## src/rtl/qtree_bool_serializer_pkg.sv

```systemverilog
// rtl/qtree_bool_serializer_pkg.sv - QTree_Bool word layout, frame type and FSM states
package qtree_bool_serializer_pkg;

  typedef logic [66:0] qtree_bool_t;
  typedef logic [15:0] ptr_qtree_bool_t;

  localparam logic [1:0] QNONE  = 2'd0;
  localparam logic [1:0] QVAL   = 2'd1;
  localparam logic [1:0] QNODE  = 2'd2;
  localparam logic [1:0] QERROR = 2'd3;

  localparam int VALID_BIT  = 0;
  localparam int TAG_LSB    = 1;
  localparam int VALUE_BIT  = 3;
  localparam int KIDS_LSB   = 3;
  localparam int KID_W      = 16;
  localparam int PTR_ADDR_W = 15;

  localparam qtree_bool_t QNONE_WORD  = {64'd0, QNONE, 1'b1};
  localparam qtree_bool_t QERROR_WORD = {64'd0, QERROR, 1'b1};

  typedef struct packed {
    logic [PTR_ADDR_W-1:0]     addr;
    ptr_qtree_bool_t [3:0]     kids;
    logic [2:0]                idx;
    qtree_bool_t               word;
  } frame_t;

  typedef enum logic [2:0] {
    S_IDLE, S_READ, S_WAIT, S_DESCEND, S_EMIT, S_EMIT_NULL
  } state_t;

  function automatic logic [1:0] tag_of(qtree_bool_t w);
    return w[TAG_LSB +: 2];
  endfunction

  // Outgoing words always carry valid=1; child pointers are heap-local, so they are dropped.
  function automatic qtree_bool_t emit_word(qtree_bool_t w);
    qtree_bool_t r;
    r = w;
    r[VALID_BIT] = 1'b1;
    if (tag_of(w) == QNODE) r[66:KIDS_LSB] = '0;
    return r;
  endfunction

endpackage

```

## src/rtl/qtree_bool_serializer_if.sv

```systemverilog
// rtl/qtree_bool_serializer_if.sv - root input, heap read port and output stream of the serializer
interface qtree_bool_serializer_if #(
  parameter int ADDR_W = 15
);
  import qtree_bool_serializer_pkg::*;

  ptr_qtree_bool_t   result_data;
  logic              result_ready;
  logic              heap_rd_en;
  logic [ADDR_W-1:0] heap_rd_addr;
  qtree_bool_t       heap_rd_data;
  qtree_bool_t       o_QTree_Bool_tdata;
  logic              o_QTree_Bool_tlast;
  logic              o_QTree_Bool_tvalid;
  logic              o_QTree_Bool_tready;

  modport master (
    input  result_data, heap_rd_data, o_QTree_Bool_tready,
    output result_ready, heap_rd_en, heap_rd_addr,
           o_QTree_Bool_tdata, o_QTree_Bool_tlast, o_QTree_Bool_tvalid
  );

  modport slave (
    output result_data, heap_rd_data, o_QTree_Bool_tready,
    input  result_ready, heap_rd_en, heap_rd_addr,
           o_QTree_Bool_tdata, o_QTree_Bool_tlast, o_QTree_Bool_tvalid
  );

endinterface

```

## src/rtl/qtree_frame_stack.sv

```systemverilog
// rtl/qtree_frame_stack.sv - LIFO of traversal frames with an in-place writable top entry
module qtree_frame_stack
  import qtree_bool_serializer_pkg::*;
#(
  parameter int DEPTH = 16,
  parameter int DW    = $clog2(DEPTH + 1)
) (
  input  logic          clk,
  input  logic          aresetn,
  input  logic          clear,
  input  logic          push,
  input  logic          pop,
  input  logic          wr_top,
  input  frame_t        push_frame,
  input  frame_t        top_wr_frame,
  output frame_t        top,
  output logic [DW-1:0] depth,
  output logic          full,
  output logic          empty
);

  localparam int AW = $clog2(DEPTH);

  frame_t        mem [DEPTH];
  logic [AW-1:0] top_idx;
  logic [AW-1:0] push_idx;

  assign top_idx  = AW'(depth - DW'(1));
  assign push_idx = AW'(depth);
  assign full     = (depth == DW'(DEPTH));
  assign empty    = (depth == '0);
  assign top      = mem[top_idx];

  always_ff @(posedge clk or negedge aresetn) begin
    if (!aresetn)              depth <= '0;
    else if (clear)            depth <= '0;
    else if (push && !full)    depth <= depth + DW'(1);
    else if (pop && !empty)    depth <= depth - DW'(1);
  end

  // Push and top rewrite may coincide: they address different entries.
  always_ff @(posedge clk) begin
    if (push && !full)    mem[push_idx] <= push_frame;
    if (wr_top && !empty) mem[top_idx]  <= top_wr_frame;
  end

endmodule

```

## src/rtl/qtree_bool_serializer.sv

```systemverilog
// rtl/qtree_bool_serializer.sv - walks a QTree_Bool in heap memory and streams it out in post-order
module qtree_bool_serializer
  import qtree_bool_serializer_pkg::*;
#(
  parameter int ADDR_W    = 15,
  parameter int MAX_DEPTH = 16,
  parameter int RD_LAT    = 1
) (
  input  logic                      clk,
  input  logic                      aresetn,
  qtree_bool_serializer_if.master   bus,
  output logic                      overflow
);

  localparam int DW = $clog2(MAX_DEPTH + 1);

  state_t          state;
  logic [1:0]      wait_cnt;
  logic            ready_q, rd_en_q, tvalid_q, tlast_q;
  qtree_bool_t     tdata_q;

  frame_t          top, push_frame, top_wr_frame;
  logic [DW-1:0]   depth;
  logic            full, empty, push, pop, wr_top, clear;

  ptr_qtree_bool_t child;
  qtree_bool_t     rd_word;
  logic            accept, at_end, word_done, is_node, last_frame;

  qtree_frame_stack #(.DEPTH(MAX_DEPTH), .DW(DW)) u_stack (
    .clk(clk), .aresetn(aresetn), .clear(clear), .push(push), .pop(pop),
    .wr_top(wr_top), .push_frame(push_frame), .top_wr_frame(top_wr_frame),
    .top(top), .depth(depth), .full(full), .empty(empty)
  );

  assign accept     = (state == S_IDLE) && bus.result_data[VALID_BIT] && empty;
  assign at_end     = (top.idx == 3'd4);
  // Children are visited q3 first so that q0 lands directly before its parent.
  assign child      = top.kids[2'd3 - top.idx[1:0]];
  assign word_done  = (state == S_WAIT) && (wait_cnt == 2'(RD_LAT - 1));
  assign rd_word    = bus.heap_rd_data[VALID_BIT] ? bus.heap_rd_data : QERROR_WORD;
  assign is_node    = (tag_of(rd_word) == QNODE);
  assign last_frame = (depth == DW'(1));

  always_comb begin
    push         = 1'b0;
    pop          = 1'b0;
    wr_top       = 1'b0;
    clear        = 1'b0;
    push_frame   = '0;
    top_wr_frame = top;
    case (state)
      S_IDLE: if (accept) begin
        push            = 1'b1;
        push_frame.addr = bus.result_data[15:1];
      end
      S_WAIT: if (word_done) begin
        wr_top            = 1'b1;
        top_wr_frame.word = rd_word;
        top_wr_frame.idx  = '0;
        top_wr_frame.kids = is_node ? rd_word[66:KIDS_LSB] : '0;
      end
      S_DESCEND: if (!at_end) begin
        wr_top           = 1'b1;
        top_wr_frame.idx = top.idx + 3'd1;
        if (child[VALID_BIT]) begin
          if (full) begin
            clear = 1'b1;
          end else begin
            push            = 1'b1;
            push_frame.addr = child[15:1];
          end
        end
      end
      S_EMIT: pop = bus.o_QTree_Bool_tready;
      default: ;
    endcase
  end

  always_ff @(posedge clk or negedge aresetn) begin
    if (!aresetn) begin
      state    <= S_IDLE;
      wait_cnt <= '0;
      ready_q  <= 1'b1;
      rd_en_q  <= 1'b0;
      tvalid_q <= 1'b0;
      tlast_q  <= 1'b0;
      tdata_q  <= '0;
      overflow <= 1'b0;
    end else begin
      case (state)
        S_IDLE: if (accept) begin
          ready_q <= 1'b0;
          rd_en_q <= 1'b1;
          state   <= S_READ;
        end
        S_READ: begin
          rd_en_q  <= 1'b0;
          wait_cnt <= '0;
          state    <= S_WAIT;
        end
        S_WAIT: begin
          if (!word_done) begin
            wait_cnt <= wait_cnt + 2'd1;
          end else if (is_node) begin
            state <= S_DESCEND;
          end else begin
            tvalid_q <= 1'b1;
            tdata_q  <= emit_word(rd_word);
            tlast_q  <= last_frame;
            state    <= S_EMIT;
          end
        end
        S_DESCEND: begin
          if (at_end) begin
            tvalid_q <= 1'b1;
            tdata_q  <= emit_word(top.word);
            tlast_q  <= last_frame;
            state    <= S_EMIT;
          end else if (!child[VALID_BIT]) begin
            tvalid_q <= 1'b1;
            tdata_q  <= QNONE_WORD;
            tlast_q  <= 1'b0;
            state    <= S_EMIT_NULL;
          end else if (full) begin
            overflow <= 1'b1;
            ready_q  <= 1'b1;
            state    <= S_IDLE;
          end else begin
            rd_en_q <= 1'b1;
            state   <= S_READ;
          end
        end
        S_EMIT: if (bus.o_QTree_Bool_tready) begin
          tvalid_q <= 1'b0;
          tlast_q  <= 1'b0;
          if (last_frame) begin
            ready_q <= 1'b1;
            state   <= S_IDLE;
          end else begin
            state <= S_DESCEND;
          end
        end
        S_EMIT_NULL: if (bus.o_QTree_Bool_tready) begin
          tvalid_q <= 1'b0;
          state    <= S_DESCEND;
        end
        default: state <= S_IDLE;
      endcase
    end
  end

  assign bus.result_ready        = ready_q;
  assign bus.heap_rd_en          = rd_en_q;
  assign bus.heap_rd_addr        = rd_en_q ? top.addr[ADDR_W-1:0] : '0;
  assign bus.o_QTree_Bool_tvalid = tvalid_q;
  assign bus.o_QTree_Bool_tdata  = tdata_q;
  assign bus.o_QTree_Bool_tlast  = tlast_q;

endmodule

```

## src/flat_wrapper.sv

```systemverilog
// flat-port wrapper written by rule: the top's interface ports become plain ports
module qtree_bool_serializer_flat import qtree_bool_serializer_pkg::*;
#(
  parameter int ADDR_W    = 15,
  parameter int MAX_DEPTH = 16,
  parameter int RD_LAT    = 1
)
  (clk, aresetn, overflow, bus_result_data, bus_heap_rd_data, bus_o_QTree_Bool_tready, bus_result_ready, bus_heap_rd_en, bus_heap_rd_addr, bus_o_QTree_Bool_tdata, bus_o_QTree_Bool_tlast, bus_o_QTree_Bool_tvalid);
  qtree_bool_serializer_if #(.ADDR_W(ADDR_W)) bus_i ();
  input  logic clk;
  input  logic aresetn;
  output logic overflow;
  input wire logic [$bits(bus_i.result_data)-1:0] bus_result_data;
  input wire logic [$bits(bus_i.heap_rd_data)-1:0] bus_heap_rd_data;
  input wire logic [$bits(bus_i.o_QTree_Bool_tready)-1:0] bus_o_QTree_Bool_tready;
  output wire logic [$bits(bus_i.result_ready)-1:0] bus_result_ready;
  output wire logic [$bits(bus_i.heap_rd_en)-1:0] bus_heap_rd_en;
  output wire logic [$bits(bus_i.heap_rd_addr)-1:0] bus_heap_rd_addr;
  output wire logic [$bits(bus_i.o_QTree_Bool_tdata)-1:0] bus_o_QTree_Bool_tdata;
  output wire logic [$bits(bus_i.o_QTree_Bool_tlast)-1:0] bus_o_QTree_Bool_tlast;
  output wire logic [$bits(bus_i.o_QTree_Bool_tvalid)-1:0] bus_o_QTree_Bool_tvalid;
  assign bus_i.result_data = bus_result_data;
  assign bus_i.heap_rd_data = bus_heap_rd_data;
  assign bus_i.o_QTree_Bool_tready = bus_o_QTree_Bool_tready;
  assign bus_result_ready = bus_i.result_ready;
  assign bus_heap_rd_en = bus_i.heap_rd_en;
  assign bus_heap_rd_addr = bus_i.heap_rd_addr;
  assign bus_o_QTree_Bool_tdata = bus_i.o_QTree_Bool_tdata;
  assign bus_o_QTree_Bool_tlast = bus_i.o_QTree_Bool_tlast;
  assign bus_o_QTree_Bool_tvalid = bus_i.o_QTree_Bool_tvalid;
  qtree_bool_serializer #(.ADDR_W(ADDR_W), .MAX_DEPTH(MAX_DEPTH), .RD_LAT(RD_LAT)) u_core (.clk(clk), .aresetn(aresetn), .bus(bus_i), .overflow(overflow));
endmodule
```

## config.mk

```make
export PLATFORM = asap7
export DESIGN_NAME = qtree_bool_serializer_flat
export DESIGN_NICKNAME = d
export VERILOG_FILES = /design/src/rtl/qtree_bool_serializer_pkg.sv /design/src/rtl/qtree_bool_serializer_if.sv /design/src/rtl/qtree_frame_stack.sv /design/src/rtl/qtree_bool_serializer.sv /design/src/flat_wrapper.sv
export SDC_FILE = /design/constraint.sdc
export NUM_CORES = 2
export LEC_CHECK = 0
export BUFFER_PORTS_ARGS = -buffer_cell BUFx2_ASAP7_75t_R
export CORE_MARGIN = 1
export CORE_UTILIZATION = 38
export CORNER = TC
export CTS_CLUSTER_DIAMETER = 20
export DETAILED_ROUTE_END_ITERATION = 8
export PLACE_DENSITY = 0.58
export SLEW_MARGIN = 20
export SYNTH_ARGS = -nofsm -noshare
export SYNTH_HDL_FRONTEND = slang
export SYNTH_HIERARCHICAL = 1
export SYNTH_MINIMUM_KEEP_SIZE = 0
export SYNTH_SLANG_ARGS = --single-unit
```

## constraint.sdc

```tcl
# times in ps, capacitances in fF
create_clock -name clk -period 810 [get_ports clk]
set_input_delay 162 -clock clk [delete_from_list [all_inputs] [get_ports clk]]
set_output_delay 162 -clock clk [all_outputs]
set_load 3 [all_outputs]
```

==> impl_metrics.csv <==
group,metric,value,unit
placed_design,hpwl,43520,um
clock_tree,cts_inserted_buffers,147,
power_and_ir_drop,powerDensity,11870,nW/um2
min_path,worstHoldPathType,"primary input to asynchronous set/reset pin",
critical_path,cp_data_required_time,918,ps
yosys,ys_warn_count,34,
routing,wl,73640,um
timing,setup_violations,33,
floorplanning,ios,173,
timing,worstMarginPinSlew,279.1,ps
floorplanning,row_count,273,
floorplanning,die_x,76.06,um
clock_tree,cts_tree,"built",
routing,drtAntennaViolNets,0,
critical_path,reg2reg_depth,17,
clock_tree,clock_latency,132,ps
clock_tree,htreeDepth,4,
critical_path,cpPeakStageDelay,105,ps
critical_path,critical_path.endpoint_type,"flop",
power_and_ir_drop,irDropWorstVdd,5.536,mV
critical_path,worst_setup_path_start_kind,"flop",
global_routing,gr-total-overflow,0,
timing,timing_hold_violations_final,0,
status,outcome,"finished with violations",
clock_tree,cts_buffer_depth,4,
timing,final.setup_skew,16.27,ps
global_routing,grt_max_degree,148,
yosys,synth_cells,17200,
clock_tree,ctsHoldBuffers,0,
placed_design,port_buffers,172,
routing,wl_m2,26480,um
routing,viasPerCell,9.750,
timing,report.final.slew_viol_count,0,
routing,wl_per_cell,4.241,um
clock_tree,cts.sinks,2450,
status,violations,"negative setup slack",
critical_path,cp_common_cell,"OA211x2",
critical_path,arrival,930,ps
timing,fmax,1216,MHz
floorplanning,coreArea,5453,um2
timing,setup_tns,-169.1,ps
routing,num_vias,169300,
critical_path,r2r_slack,-12,ps
power_and_ir_drop,power_leakage,1915,nW
critical_path,slowest_stage,"OA211x2",
routing,firstDrtPassIters,6,
global_routing,grt_pass1_vias,136200,
floorplanning,die-height,76.06,um
timing,post-route-period-util,101.5,%
clock_tree,clk_pin_slew,18,ps
critical_path,worstSetupPathType,"flop to flop",
clock_tree,cts-root-buf,"BUFx16f",
timing,finalCriticalPeriod,822.1,ps
floorplanning,start_util,38.22,%
global_routing,grt_usage,14.38,%
timing,worst_slack,-12.15,ps
layout,drive_above_1_share,26.84,%
flow_run,drv_cap,0,
critical_path,r2r-start,"u_core/u_stack/depth[1]$_DFFE_PN0P_",
timing,slew_headroom,12.79,%
yosys,avgSynthCellArea,0.1212,um2
critical_path,path_cells,"BUFx6f > BUFx24 > BUFx24 > OA211x2 > OA21x2 > AO21x1 > AO21x1 > INVx2 > OA211x2 > OR4x1 > NOR2x2 > OR2x6 > AND4x2 > OR2x2 > BUFx6f > OA211x2 > AOI21x1",
placed_design,place_congestion,0.5911,
global_routing,grt_pass1_wl,98720,um
placed_design,pre_cts_ws,-19.58,ps
layout,syn_to_final_growth,2.614,%
layout,antenna_cells,0,
routing,drtIter0Drc,4379,
routing,route.detailed.drc,0,
routing,route.m4.wl,10130,um
layout,nets,16520,
critical_path,r2r-end,"u_core/u_stack/mem[14][35]$_DFFE_PP_",
routing,wl_m3,34950,um
critical_path,worstPathMaxFanout,80,
floorplanning,dieArea,5785,um2
yosys,synth_area,2084,um2
## worst max-delay path by stage
stage,endpoint,start,cells past startpoint,slack [ps]
6_report,u_core/u_stack/mem[14][35]$_DFFE_PP_,u_core/u_stack/depth[1]$_DFFE_PN0P_,17,-12
4_1_cts,u_core/u_stack/mem[7][13]$_DFFE_PP_,u_core/u_stack/depth[0]$_DFFE_PN0P_,16,0.9
3_5_place_dp,u_core/u_stack/mem[7][16]$_DFFE_PP_,u_core/u_stack/depth[1]$_DFFE_PN0P_,16,-20
3_3_place_gp,u_core/u_stack/mem[6][37]$_DFFE_PP_,u_core/u_stack/depth[1]$_DFFE_PN0P_,16,15
5_1_grt,u_core/u_stack/mem[0][55]$_DFFE_PP_,u_core/u_stack/depth[1]$_DFFE_PN0P_,19,-6
2_1_floorplan,u_core/u_stack/depth[4]$_DFFE_PN0P_,u_core/u_stack/depth[0]$_DFFE_PN0P_,24,59
## critical path, delay by kind of cell (launching register included)
kind / cells / cell delay (ps)
buffers and inverters: 5 / 126
AOI/OAI and AO/OA: 7 / 310
and+or+nand+nor: 5 / 133
DFF: 1 / 66
## per-stage QoR
stage | total power [mW] | utilization (%) | hold WS, ps | cells | cell area (um2)
2_1_floorplan | 18.83 | - | 50.11 | 17420 | 2094
6_report | 25.38 | 39.22 | 38.03 | 17360 | 2139
4_1_cts | 24.95 | 39.00 | 3.941 | 17320 | 2127
3_3_place_gp | 21.42 | 37.46 | 51.27 | 17040 | 2042
5_1_grt | 25.94 | 39.22 | 25.90 | 17360 | 2139
3_5_place_dp | 21.45 | 37.46 | 51.55 | 17040 | 2043
## state kept, by name (all words and copies together), names as in the netlist
name / count
u_core/u_stack/mem: 2368
u_core/bus.o_QTree_Bool_tdata: 67
u_core/u_stack/depth: 5
u_core/state: 3
u_core/wait_cnt: 2
u_core/bus.heap_rd_en: 1
u_core/bus.o_QTree_Bool_tlast: 1
u_core/bus.o_QTree_Bool_tvalid: 1
u_core/bus.result_ready: 1
u_core/overflow: 1
## where the power goes
group	internal [mW]	leakage, nW	switching (mW)
clock	2.13	128	1.43
combinational	5.69	1240	8.37
sequential	6.57	546	1.19
total	14.4	1920	11.0
## area by class of cell
cell class / instances / area, um2
fillers: 26790 / 3315
multi-input cells: 11550 / 1155
flip-flops and latches: 2450 / 721.6
repair buffers: 785 / 90.92
clock buffers: 218 / 76.59
inverters: 1278 / 56.37
well taps: 821 / 23.94
tie cells: 221 / 9.667
clock inverters: 42 / 4.578
## cells in the final DEF (no fill, tap or decap), types with 82 or more instances in the layout
cell	count
OR3x1	358
INVx1	1272
DFFHQNx1	2368
BUFx24	166
NOR2x1	1001
AOI21x1	1342
OR2x2	145
NAND2x1	2337
AND2x2	599
OAI21x1	133
OA211x2	2343
DFFASRHQNx1	82
AND3x1	414
OA21x2	224
AO221x1	306
TIEHIx1	82
AO32x1	98
BUFx2	183
AO21x1	2047
BUFx3	351
TIELOx1	139
BUFx6f	194
## layer usage
layer	part of all wire [%]	track usage [%]	up-vias
M3	47	29.09	13690
M6	0.030	0	0
M7	0	0	-
M4	14	4.727	1045
M5	2.8	2.520	24
M1	-	-	57510
M2	36	33.65	97030
## what timing repair did
action,CTS,global route
pin swaps,3,29
cloned,0,8
resized for setup,36,28
setup buffers,13,22
setup endpoints to repair,43,946
Power figures use the tool's default switching activity.
